File: config.mk
export PLATFORM = ihp-sg13g2
export DESIGN_NAME = instr_fetch
export DESIGN_NICKNAME = d
export VERILOG_FILES = /design/src/rtl/instr_fetch.sv
export SDC_FILE = /design/constraint.sdc
export NUM_CORES = 1
export LEC_CHECK = 0
export BUFFER_PORTS_ARGS = -buffer_cell sg13g2_buf_2
export CAP_MARGIN = 30
export CELL_PAD_IN_SITES_DETAIL_PLACEMENT = 1
export CELL_PAD_IN_SITES_GLOBAL_PLACEMENT = 1
export CORE_UTILIZATION = 40
export CTS_CLUSTER_SIZE = 6
export DETAILED_ROUTE_END_ITERATION = 10
export PLACE_DENSITY_LB_ADDON = 0.1
export SYNTH_ARGS = -nofsm -noshare
export SYNTH_HDL_FRONTEND = slang
export SYNTH_SLANG_ARGS = --single-unit
File: constraint.sdc
create_clock -name CLK -period 1.7 [get_ports CLK]
set_input_delay 0.34 -clock CLK [delete_from_list [all_inputs] [get_ports CLK]]
set_output_delay 0.34 -clock CLK [all_outputs]
set_load 0.1 [all_outputs]
File: src/rtl/instr_fetch.sv
// Instruction fetch unit: issues one read at a time to instruction memory,
// buffers returned words in a small FIFO and hands them to decode.
// A flush empties the queue and poisons any read still in flight.
module instr_fetch #(
   parameter int unsigned DATA_W = 32,
   parameter int unsigned QDEPTH = 2    // 2 or 4
) (
   input  logic              CLK,
   input  logic              RESET,
   input  logic [15:0]       PC,
   output logic              PC_EN,
   output logic [15:0]       MEM_ADDR,
   output logic              MEM_REQ,
   input  logic              MEM_ACK,
   input  logic [DATA_W-1:0] MEM_DATA,
   input  logic              FLUSH,
   output logic [DATA_W-1:0] IR,
   output logic              IR_VALID,
   input  logic              IR_READY
);

   localparam int unsigned PTR_W = $clog2(QDEPTH);
   localparam int unsigned CNT_W = PTR_W + 1;

   typedef enum logic [1:0] {StIdle, StReq, StWait} state_e;

   state_e            state_q, state_d;
   logic              discard_q, discard_d;
   logic [15:0]       addr_q, addr_d;
   logic [DATA_W-1:0] queue_q [QDEPTH];
   logic [PTR_W-1:0]  rd_ptr_q, wr_ptr_q;
   logic [CNT_W-1:0]  count_q;
   logic              push, pop;

   // Fetch FSM next-state, memory handshake and PC increment strobe
   always_comb begin
      state_d   = state_q;
      discard_d = discard_q;
      addr_d    = addr_q;
      push      = 1'b0;
      PC_EN     = 1'b0;
      MEM_REQ   = 1'b0;
      unique case (state_q)
         StIdle: begin
            if ((count_q < CNT_W'(QDEPTH)) && !FLUSH) begin
               state_d = StReq;
               addr_d  = PC;
            end
         end
         StReq: begin
            MEM_REQ = 1'b1;
            if (MEM_ACK) begin
               // A poisoned or same-cycle-flushed read completes but is dropped
               push      = !discard_q && !FLUSH;
               PC_EN     = push;
               discard_d = 1'b0;
               state_d   = StWait;
            end else if (FLUSH) begin
               discard_d = 1'b1;
            end
         end
         StWait: begin
            // One idle cycle lets the PC register settle before the next issue
            state_d = StIdle;
         end
         default: begin
            state_d = StIdle;
         end
      endcase
   end

   // FSM state, discard flag and memory address registers
   always_ff @(posedge CLK) begin
      if (RESET) begin
         state_q   <= StIdle;
         discard_q <= 1'b0;
         addr_q    <= '0;
      end else begin
         state_q   <= state_d;
         discard_q <= discard_d;
         addr_q    <= addr_d;
      end
   end

   assign MEM_ADDR = addr_q;
   assign IR_VALID = (count_q != '0);
   assign pop      = IR_VALID && IR_READY;
   // No bypass: IR only shows words already written into the queue
   assign IR       = IR_VALID ? queue_q[rd_ptr_q] : '0;

   // Queue pointers and occupancy; flush wins over any push or pop
   always_ff @(posedge CLK) begin
      if (RESET || FLUSH) begin
         rd_ptr_q <= '0;
         wr_ptr_q <= '0;
         count_q  <= '0;
      end else begin
         if (push) begin
            wr_ptr_q <= wr_ptr_q + PTR_W'(1);
         end
         if (pop) begin
            rd_ptr_q <= rd_ptr_q + PTR_W'(1);
         end
         if (push && !pop) begin
            count_q <= count_q + CNT_W'(1);
         end else if (pop && !push) begin
            count_q <= count_q - CNT_W'(1);
         end
      end
   end

   // Queue storage; push is never raised while the queue is full
   always_ff @(posedge CLK) begin
      if (push && !RESET) begin
         queue_q[wr_ptr_q] <= MEM_DATA;
      end
   end

endmodule

; ---- Word level (Yosys, flattened, before mapping)
; Memory sizes are Yosys's and may differ from the RTL's. A register that Yosys moved wholly into a read port is not among the register bits.
; Index checks and enable logic that the tools add are counted.
[classes]
n_addsub = 4
eq_ne = 3
reduce_logical = 19
n_mux = 15
n_lt_le_gt_ge = 1
[op_table]
columns = operator, n
row1 = 32-bit 2-to-1 mux, 1
row2 = 1-bit 2-to-1 mux, 9
row3 = 2-bit 2-to-1 mux, 4
row4 = 1-bit logical AND, 6
row5 = 2-bit AND reduction, 3
row6 = 2-bit nonzero test, 3
row7 = 1-bit zero test, 5
row8 = 2-bit inequality test (second input constant), 2
row9 = 2-bit one-hot mux with 2 select lines, 1
row10 = 1-bit adder (second input constant), 2
row11 = 2-bit by 1-bit adder with 2-bit output (second input constant), 1
row12 = 2-bit by 1-bit equality test with 1-bit output (second input constant), 1
row13 = 2-bit zero test, 1
row14 = 2-bit < comparator (second input constant), 1
row15 = 2-bit by 1-bit subtractor with 2-bit output (second input constant), 1
row16 = 1-bit logical OR, 1
[totals]
mem_bits_rw = 64
mem_count = 1
elab_cells = 49
out_inout_bits = 51
regBits = 23
inputBits = 53
[memory_table]
columns = memory, depth, word_bits, rd, rd_clocked_by_memory_dff, wr, line_no
row1 = queue_q, 2, 32, 1, 1, 1, 30  ; logic [DATA_W-1:0] queue_q [QDEPTH];

; ---- Depth between registers and ports, before layout
; Gate-level depths: netlist of run 1.
[depth]
word_depth = 8
mapped_depth = 5

; ---- Worst setup path before layout of run 1
; OpenSTA, ideal clock, no wires.
[synth_path]
path_type = register to output
from = register state_q[0]
to = output port PC_EN
arrival_ns = 1.516
path_buffers = 0
t_required_ns = 1.360
stages_incl_launch_ff = 4
slack_ns = -0.156
path_cell_list = dfrbpq_1 nor2b_2 nand2_2 nor2_1
[synth_via]
elab_chain_cells = 2
[synth_rtl]
columns = item, line_no
row1 = from (decl), 27  ; state_e state_q, state_d;
row2 = from (signal assigned), 75  ; state_q <= StIdle;
row3 = from (signal assigned), 79  ; state_q <= state_d;
row4 = 2-bit by 1-bit equality test with 1-bit output, 43  ; unique case (state_q)
row5 = 1-bit 2-to-1 mux, 43
row6 = to (decl), 11  ; output logic PC_EN,
; Every way passes these cells.

==> out/qor.txt, run 1 <==
Top-area cell type share of the netlist area -> 59.4%
Post-synthesis register bit count -> 88
Combinational share of power -> 10.2%
Post-synthesis sequential area ratio -> 59.4%
Critical path class -> flop to output port
CTS tree -> done
GPL Wtd Cong -> 0.533
Worst-margin pin slew -> 0.234 ns
Reg2Reg Setup Slack -> 0.41 ns
Vias in the first global route -> 3344
Io pins -> 104
Most used cell, CP -> buf_4
RSZ-0062 raised after global routing -> no
Clock share of power -> 25.1%
Synth warn -> 1
Internal power component -> 0.00410 W
Dpl hpwl -> 10900 um
Post-route ant nets -> 0
Hold Path Depth -> 3
Largest net degree at the start of global routing -> 17
Clock Sinks -> 88
N_diodes -> 0
Sw power -> 0.000907 W
Final WL -> 13800 um
Metal4 wire len -> 0 um
Crit path required time -> 1.36 ns
Slowest library cell on the worst path -> dfrbpq_2
Core Footprint -> 0.0177 mm^2
Reg clk slew, reported paths -> 0.04 ns
Period minus WS final -> 1.58 ns
H-Tree Level Count -> 4
Status -> complete, but fails checks
Commonest non-fill, non-tap cell in the layout -> buf_2
Final critical-path share of the clock period -> 92.7%
Avg Inst Size Synth -> 20.4 um^2
CP endpoint kind -> output port
Tap Count -> 0
Cells on worst reg2reg path -> 5
Vias post-DR -> 2902
Metal3 wire length -> 6040 um
Final worst slack -> 0.123 ns
Fmax -> 634 MHz
Worst Setup Start Kind -> flop
DIE WIDTH -> 170 um
Vias per inst -> 4.98
Rows -> 35
Fin Clk Skew -> 0.00287 ns
Clock buffer count from CTS -> 17
Slew Limit Fails -> 0
Initial core utilization -> 40.9%
Max incr delay on CP -> 0.24 ns
Final TNS setup -> 0 ns
All-Layer GR Usage -> 6.68%
Pins over their fanout limit -> 1
Cell Area, Synth -> 0.00725 mm^2
Clock Latency Late Sink -> 0.33 ns
Clock Root Buffer -> buf_4
CP arrival -> 1.24 ns
Leak Pwr -> 512 nW
Layout Cells excl Fill -> 583
Crit Path Max Fanout -> 8
Layout Nets -> 630
FF-to-FF Start -> state_q[0]$_SDFFE_PP0P_
Layout Utilization -> 53.5%
Final setup violation count -> 0
Sequential Power Share -> 64.7%
Initial antenna violation count -> 0
Most frequent cells in the layout -> buf_2, tiehi, dfrbpq_1, nand2_1, mux2_1
Hold Path Class -> input pin to flop
Placed cell count -> 558
Synth area leader -> dfrbpq_1
Failing checks -> max-fanout violations
Netlist cell types -> 24
Metal2 Routed Length -> 7710 um
GRT Residual Overflow -> 0
Final Hold Slack -> 0.182 ns
Sw Ratio -> 18.1%
Share of cells above drive strength 1 -> 24.0%
Placement Setup Slack -> 0.239 ns
Synth top area cells -> dfrbpq_1, mux2_1, nand2_1, a21oi_1, nand2b_1
Max Cap Violations -> 0
Port bufs -> 103
Setup bufs post-CTS -> 0
Max-slew headroom at the worst pin -> 90.7%
First-pass GRT wire length -> 21900 um
Pwr/cell area -> 528 mW/mm^2
Area growth from synthesis to layout -> 30.7%
CTS max path bufs -> 2
Cell Chain, Critical Path -> buf_4 > buf_1 > nand2_1 > a21oi_1 > buf_4
Number of remaining DRC errors -> 0
Reg2Reg Capture Point -> queue_q[1][25]$_DFFE_PP_
1st-iter DRT viols -> 101
Drt first pass iters -> 4
Worst setup path end -> IR[17]
Maximum VDD drop -> 10.4 mV
DR WL/cell -> 23.6 um
Die height -> 170 um
Die Area -> 0.0288 mm^2
Cells after synthesis -> 355
Final Hold Vio Count -> 0
-- cell families after synthesis --
group / after synthesis / share of synthesized area (%)
multiplexers: 64 / 16.1
flip-flops: 88 / 59.4
other: 1 / 0.100
AO/OA/AOI/OAI: 55 / 7.01
buffers and inverters: 25 / 3.10
AND/OR/NAND/NOR: 119 / 13.7
XOR/XNOR: 3 / 0.600
-- Yosys cell counts (all sizes together) --
| library cell | count |
|---|---|
| nand2 | 68 |
| or4 | 1 |
| a21o | 1 |
| mux2 | 64 |
| and2 | 4 |
| xor2 | 1 |
| tiehi | 1 |
| xnor2 | 2 |
| or2 | 1 |
| nand2b | 33 |
| dfrbpq | 88 |
| nor2b | 5 |
| buf | 22 |
| inv | 3 |
| nor4 | 2 |
| nand4 | 1 |
| a21oi | 52 |
| a221oi | 1 |
| nor2 | 4 |
| o21ai | 1 |
-- power by group through the flow --
stage	registers, W	logic, W	clock network (W)
final	0.00324	0.000511	0.00126
after detailed placement	0.00328	0.000504	0
after floorplan	0.00332	0.000306	0
after global routing	0.00326	0.000559	0.00139
after global placement	0.00327	0.000491	0
after CTS	0.00324	0.000510	0.00130
-- worst min path at each step --
| stage | start | endpoint |
|---|---|---|
| finish | PC[14] | MEM_ADDR[14]$_SDFFE_PP0P_ |
| global route | PC[7] | MEM_ADDR[7]$_SDFFE_PP0P_ |
| CTS | PC[14] | MEM_ADDR[14]$_SDFFE_PP0P_ |
| detailed placement | discard_q$_SDFFE_PP0P_ | discard_q$_SDFFE_PP0P_ |
| global placement | discard_q$_SDFFE_PP0P_ | discard_q$_SDFFE_PP0P_ |
| floorplan | discard_q$_SDFFE_PP0P_ | discard_q$_SDFFE_PP0P_ |
-- final cells by class --
cell class	instances	area, um^2
fillers	1179	8240
clock inverters	8	43.5
multi-input cells	241	2710
inverters	3	16.3
repair buffers	138	1360
tie cells	88	639
clock buffers	17	392
flip-flops and latches	88	4310
-- sequential cells by signal, indices dropped and copies added (netlist names), named ones only --
signal	flops
queue_q	64
count_q	2
rd_ptr_q	1
MEM_ADDR	16
state_q	2
wr_ptr_q	1
discard_q	1
-- worst max-delay path: cells and delay by family (launching register included) --
family / cells / cell delay (ns)
buf+inv: 3 / 0.50
flops: 1 / 0.24
compound gates: 1 / 0.10
simple gates: 1 / 0.08
-- what timing repair did --
action                     CTS  global route
gates resized for setup      8            22
hold buffers                 0             0
setup endpoints to repair   14            28
-- per-layer routing --
layer	global-route usage, %	share of wire, %	up-vias
Metal1	-	-	1624
Metal2	16.5	56	1278
Metal3	10.9	44	0
Metal5	0	0	-
Metal4	0	0	0
-- stage by stage --
| stage | power, W | area [um^2] |
|---|---|---|
| floorplan | 0.00362 | 7890 |
| global placement | 0.00376 | 8890 |
| detailed placement | 0.00378 | 8890 |
| CTS | 0.00506 | 9360 |
| global route | 0.00521 | 9480 |
| finish | 0.00501 | 9480 |
Power figures use the tool's default switching activity.
==> run 2, diff against run 1 <==
Settings changed: CELL_PAD_IN_SITES_DETAIL_PLACEMENT 1 to 0.
==> out/qor.txt, run 2 (same netlist as run 1, synthesis figures left out) <==
Clock share of power -> 25.1% (about the same)
Clock Root Buffer -> buf_4
Fin Clk Skew -> 0.00181 ns (-0.00107 ns)
Largest register by flop count -> queue_q
Drt first pass iters -> 4 (unchanged)
Slowest library cell on the worst path -> dfrbpq_2
Clock Latency Late Sink -> 0.33 ns (about the same)
Fmax -> 635 MHz (about the same)
Sw power -> 0.000892 W (-1.6%)
Area growth from synthesis to layout -> 31.7%
Pwr/cell area -> 523 mW/mm^2 (-0.96%)
Worst Hold End -> state_q[1]$_SDFFE_PP0P_
Hold Path Class -> input pin to flop
Final setup violation count -> 0 (unchanged)
Period minus WS final -> 1.58 ns (-0.00137 ns)
Largest net degree at the start of global routing -> 17 (unchanged)
Sequential Power Share -> 64.8% (about the same)
Initial antenna violation count -> 0 (unchanged)
Worst-margin pin slew -> 0.227 ns (-0.00657 ns)
Clock buffer count from CTS -> 17 (unchanged)
Beginning of the worst hold path -> MEM_ACK
DIE WIDTH -> 170 um (unchanged)
Metal3 wire length -> 5910 um (-2.2%)
Sequential Area -> 0.00431 mm^2 (unchanged)
Metal2 Routed Length -> 6970 um (-9.6%)
Die Area -> 0.0288 mm^2 (unchanged)
Multi-input combinational cell area -> 0.00271 mm^2 (unchanged)
GPL Wtd Cong -> 0.533 (unchanged)
Max FFs per register -> 64 (unchanged)
Combinational share of power -> 10.1% (about the same)
DR WL/cell -> 22.1 um (-6.3%)
Fill cells -> 1019 (-14%)
Final TNS setup -> 0 ns (unchanged)
Max-slew headroom at the worst pin -> 90.9% (+0.26 points)
Cells on worst reg2reg path -> 5 (unchanged)
Slew Limit Fails -> 0 (unchanged)
GRT Residual Overflow -> 0 (unchanged)
CTS tree -> done
Crit path required time -> 1.36 ns (about the same)
CTS max path bufs -> 2 (unchanged)
Cell Area, Placed -> 0.00889 mm^2 (unchanged)
Crit Path Max Fanout -> 8 (unchanged)
Vias in the first global route -> 3238 (-3.2%)
Rows -> 35 (unchanged)
Setup bufs post-CTS -> 0 (unchanged)
Number of remaining DRC errors -> 0 (unchanged)
Reg clk slew, reported paths -> 0.03 ns (about the same)
Final instance area -> 0.00955 mm^2 (+0.73%)
Final Hold Vio Count -> 0 (unchanged)
Port bufs -> 103 (unchanged)
Reg2Reg Setup Slack -> 0.45 ns (+0.04 ns)
Tap Count -> 0 (unchanged)
Most used cell, CP -> buf_4
Failing checks -> max-fanout violations
Most frequent cells in the layout -> tiehi, dfrbpq_1, buf_2, nand2_1, mux2_1
CP endpoint kind -> output port
N_diodes -> 0 (unchanged)
Critical path class -> flop to output port
Initial core utilization -> 40.9% (unchanged)
Dpl hpwl -> 10100 um (-8.0%)
Overall Power -> 0.00500 W (-0.24%)
Vias post-DR -> 2882 (-0.69%)
Reg2Reg Capture Point -> queue_q[1][20]$_DFFE_PP_
Max Cap Violations -> 0 (unchanged)
Max incr delay on CP -> 0.24 ns (about the same)
Status -> complete, but fails checks
Final Hold Slack -> 0.167 ns (-0.0149 ns)
Post-route ant nets -> 0 (unchanged)
Sw Ratio -> 17.9% (-0.25 points)
Worst Setup Start Kind -> flop
Clock Sinks -> 88 (unchanged)
Share of cells above drive strength 1 -> 24.2% (+0.17 points)
H-Tree Level Count -> 4 (unchanged)
Pins over their fanout limit -> 1 (unchanged)
All-Layer GR Usage -> 6.31% (-0.37 points)
CP arrival -> 1.24 ns (about the same)
Maximum VDD drop -> 5.59 mV (-46%)
Final critical-path share of the clock period -> 92.7% (about the same)
Core Footprint -> 0.0177 mm^2 (unchanged)
Bufs and invs on worst path -> 3 (unchanged)
Internal power component -> 0.00410 W (about the same)
Die height -> 170 um (unchanged)
Io pins -> 104 (unchanged)
Layout Nets -> 630 (unchanged)
Metal4 wire len -> 2 um (+2 um)
FF-to-FF Start -> state_q[0]$_SDFFE_PP0P_
Commonest non-fill, non-tap cell in the layout -> tiehi
Vias per inst -> 4.94 (-0.69%)
Hold Path Depth -> 3 (unchanged)
Top delay family on crit path -> buffers and inverters
Final WL -> 12900 um (-6.3%)
Leak Pwr -> 560 nW (+9.4%)
First-pass GRT wire length -> 20400 um (-6.6%)
1st-iter DRT viols -> 72 (-29%)
Cell Chain, Critical Path -> buf_4 > buf_1 > nand2_1 > a21oi_1 > buf_4
RSZ-0062 raised after global routing -> no
==> run 2: cell types whose count changed in the layout (fill, tap and decap cells not counted) <==
| cell | previous run | this run |
|---|---|---|
| buf_8 | 19 | 24 |
| buf_4 | 22 | 21 |
| buf_2 | 89 | 86 |
| buf_1 | 25 | 24 |
==> run 2: area by class of cell <==
type	count	share of cell area, %
timing repair buffer	138	15.0
sequential	88	45.2
inverter	3	0.171
tie	88	6.69
multi-input combinational	241	28.4
clock inverter	8	0.456
clock buffer	17	4.10
==> run 2: power by group through the flow <==
stage                     clock network (W)  registers (W)  logic, W
after floorplan                           0        0.00332  0.000306
after global placement                    0        0.00327  0.000491
after detailed placement                  0        0.00327  0.000497
after CTS                           0.00129        0.00324  0.000501
after global routing                0.00138        0.00326  0.000556
final                               0.00125        0.00324  0.000506
==> run 2: worst max-delay path by stage <==
stage / start / to / slack (ns) / cells past startpoint
2_1_floorplan: state_q[0]$_SDFFE_PP0P_ / queue_q[0][0]$_DFFE_PP_ / 0.06 / 5
3_3_place_gp: MEM_ACK / queue_q[1][10]$_DFFE_PP_ / 0.26 / 6
3_5_place_dp: MEM_ACK / queue_q[1][13]$_DFFE_PP_ / 0.21 / 6
4_1_cts: count_q[1]$_SDFFE_PP0P_ / IR[5] / 0.0006 / 5
5_1_grt: count_q[1]$_SDFFE_PP0P_ / IR[20] / 0.0008 / 5
6_report: flop / IR[17] / 0.12 / 5
==> run 2: layer usage <==
metal   track usage, %  part of all wire [%]
Metal5               0                     0
Metal3            10.7                    46
Metal2            14.9                    54
Metal4               0                 0.016
==> run 2: worst reg2reg max path, stage by stage, from the launching register on <==
cell and delay (ns):
dfrbpq_1 0.20, nor2b_2 0.19, nand4_1 0.19, buf_1 0.21
buf_1 0.18, mux2_1 0.16
==> run 2: through the flow <==
stage	utilization (%)	std cells	worst slack, ns
floorplan	-	442	0.0631
global placement	50.2	558	0.262
detailed placement	50.2	558	0.212
CTS	52.7	583	0.000604
global route	53.9	583	0.000837
finish	53.9	583	0.125
==> run 2: repair_timing <==
item                                   in CTS  in global routing
endpoints found under the hold margin       0                  0
hold buffers                                0                  0
resized for setup                           5                 35
setup endpoints to repair                  16                 27
==> run 3, diff against run 2 <==
Settings changed: CORE_MARGIN from default to 24, REMOVE_ABC_BUFFERS from default to 1.
Clock period 1.7 ns to 1.9 ns, I/O delays scaled along.
==> out/qor.txt, run 3 (same netlist as run 1, synthesis figures left out) <==
DR WL/cell -> 23.9 um (+8.0%)
Dpl hpwl -> 11200 um (+12%)
Failing checks -> max-fanout violations
Metal2 Routed Length -> 7100 um (+1.8%)
Final worst slack -> 0.162 ns (+0.0368 ns)
Largest net degree at the start of global routing -> 17 (unchanged)
CP arrival -> 1.36 ns (+0.12 ns)
Status -> complete, but fails checks
Layout Nets -> 631 (+0.16%)
Crit Path Max Fanout -> 8 (unchanged)
Die height -> 183 um (+7.7%)
Initial antenna violation count -> 0 (unchanged)
Area growth from synthesis to layout -> 28.7%
CTS tree -> done
Tap Count -> 0 (unchanged)
Final critical-path share of the clock period -> 91.5%
CTS max path bufs -> 2 (unchanged)
Io pins -> 104 (unchanged)
All-Layer GR Usage -> 5.84% (-0.48 points)
Fin Clk Skew -> 0.00507 ns (+0.00326 ns)
CTS hold repair buffers -> 0 (unchanged)
Final setup violation count -> 0 (unchanged)
Clock buffer count from CTS -> 17 (unchanged)
Drt first pass iters -> 4 (unchanged)
Pwr/cell area -> 478 mW/mm^2 (-8.6%)
Vias post-DR -> 2933 (+1.8%)
Placement Setup Slack -> 0.324 ns (+0.113 ns)
Post-route ant nets -> 0 (unchanged)
Layout Utilization -> 54.0% (+0.14 points)
Combinational share of power -> 10.0% (about the same)
Sw Ratio -> 17.9% (+0.032 points)
Sw power -> 0.000799 W (-10%)
Vias per inst -> 5.02 (+1.6%)
GRT Residual Overflow -> 0 (unchanged)
Max-slew headroom at the worst pin -> 86.1% (-4.8 points)
Hold Path Depth -> 3 (unchanged)
1st-iter DRT viols -> 80 (+11%)
Final Hold Vio Count -> 0 (unchanged)
Share of cells above drive strength 1 -> 22.9% (-1.2 points)
Uppermost layer routed -> Metal4
Slowest library cell on the worst path -> dfrbpq_1
Pins over their fanout limit -> 1 (unchanged)
Metal3 wire length -> 6790 um (+15%)
Commonest non-fill, non-tap cell in the layout -> buf_2
Final WL -> 13900 um (+8.2%)
Period minus WS final -> 1.74 ns
Max FFs per register -> 64 (unchanged)
Fill cells -> 969 (-4.9%)
FF-to-FF Start -> state_q[0]$_SDFFE_PP0P_
Port bufs -> 103 (unchanged)
Hold Path Class -> input pin to flop
Sequential Power Share -> 65.0% (+0.2 points)
Internal power component -> 0.00367 W (-11%)
Clock share of power -> 25.0% (about the same)
Max Cap Violations -> 0 (unchanged)
Cell Area, Placed -> 0.00889 mm^2 (about the same)
Core Footprint -> 0.0173 mm^2 (-2.5%)
Worst Hold End -> MEM_ADDR[12]$_SDFFE_PP0P_
Fmax -> 575 MHz
Leak Pwr -> 544 nW (-2.9%)
DIE WIDTH -> 183 um (+7.7%)
N_diodes -> 0 (unchanged)
Final instance area -> 0.00933 mm^2 (-2.3%)
Reg2Reg Setup Slack -> 0.52 ns (+0.07 ns)
RSZ-0062 raised after global routing -> no
Worst-margin pin slew -> 0.348 ns (+0.121 ns)
Clock Sinks -> 88 (unchanged)
Clock Root Buffer -> buf_4
Clock Latency Late Sink -> 0.34 ns (about the same)
CP endpoint kind -> output port
Crit path required time -> 1.52 ns (+0.16 ns)
Slew Limit Fails -> 0 (unchanged)
Most frequent cells in the layout -> buf_2, dfrbpq_1, tiehi, nand2_1, mux2_1
Die Area -> 0.0334 mm^2 (+16%)
Reg2Reg Capture Point -> queue_q[0][17]$_DFFE_PP_
Rows -> 34 (-2.9%)
Critical path class -> flop to output port
First-pass GRT wire length -> 21800 um (+6.6%)
Metal4 wire len -> 55 um (+2700%)
Cell Chain, Critical Path -> buf_1 > buf_1 > nand2_1 > a21oi_1 > buf_2
Largest register by flop count -> queue_q
Maximum VDD drop -> 8.55 mV (+53%)
Worst Setup Start Kind -> flop
Number of remaining DRC errors -> 0 (unchanged)
Beginning of the worst hold path -> PC[12]
Reg clk slew, reported paths -> 0.04 ns (about the same)
H-Tree Level Count -> 4 (unchanged)
Vias in the first global route -> 3397 (+4.9%)
Cells on worst reg2reg path -> 6 (+1)
Max incr delay on CP -> 0.24 ns (about the same)
GPL Wtd Cong -> 0.523 (-1.7%)
Most used cell, CP -> buf_1
Initial core utilization -> 42.0% (+1.1 points)
run 3: worst max-delay path by stage:
stage,to,slack (ns),cells past startpoint
2_1_floorplan,queue_q[1][0]$_DFFE_PP_,-0.71,3
3_3_place_gp,queue_q[0][17]$_DFFE_PP_,0.34,7
3_5_place_dp,queue_q[0][17]$_DFFE_PP_,0.32,7
4_1_cts,IR[0],0.04,5
5_1_grt,IR[22],0.02,5
6_report,IR[22],0.16,5
run 3: what timing repair did:
item / 4_1_cts / 5_1_grt
endpoints found under the setup margin: 0 / 14
setup buffers: 0 / 0
endpoints found under the hold margin: 0 / 0
gates resized for setup: 0 / 1
run 3: critical path, delay by kind of cell (launching register included):
family	cells	cell delay, ns
and+or+nand+nor	1	0.08
DFF	1	0.24
buffers and inverters	3	0.62
AOI/OAI and AO/OA	1	0.08
run 3: cell type report:
cell class | count | area [um^2] | area share (%)
Sequential cell | 88 | 4310 | 46.2
Multi-Input combinational cell | 241 | 2710 | 29.1
Timing Repair Buffer | 139 | 1220 | 13.1
Tie cell | 88 | 639 | 6.84
Clock buffer | 17 | 392 | 4.20
Clock inverter | 8 | 43.5 | 0.467
Inverter | 3 | 16.3 | 0.175
run 3: power by group through the flow:
stage	clock network, W	logic [W]	registers, W
floorplan	0	0.000267	0.00297
global placement	0	0.000440	0.00293
detailed placement	0	0.000447	0.00293
CTS	0.00115	0.000451	0.00290
global route	0.00123	0.000493	0.00292
finish	0.00112	0.000449	0.00290
run 3: routing by layer:
metal	GRT usage, %	vias up
Metal5	0	-
Metal4	0	0
Metal3	10.2	16
Metal2	13.5	1290
Metal1	-	1627
run 3: metrics by stage:
stage                     TNS [ns]  hold slack (ns)  total power (W)  instances
after floorplan             -38.52            0.262          0.00324        420
after global placement           0            0.287          0.00337        559
after detailed placement         0            0.289          0.00338        559
after CTS                        0            0.193          0.00451        584
after global routing             0            0.188          0.00464        584
final                            0            0.212          0.00446        584
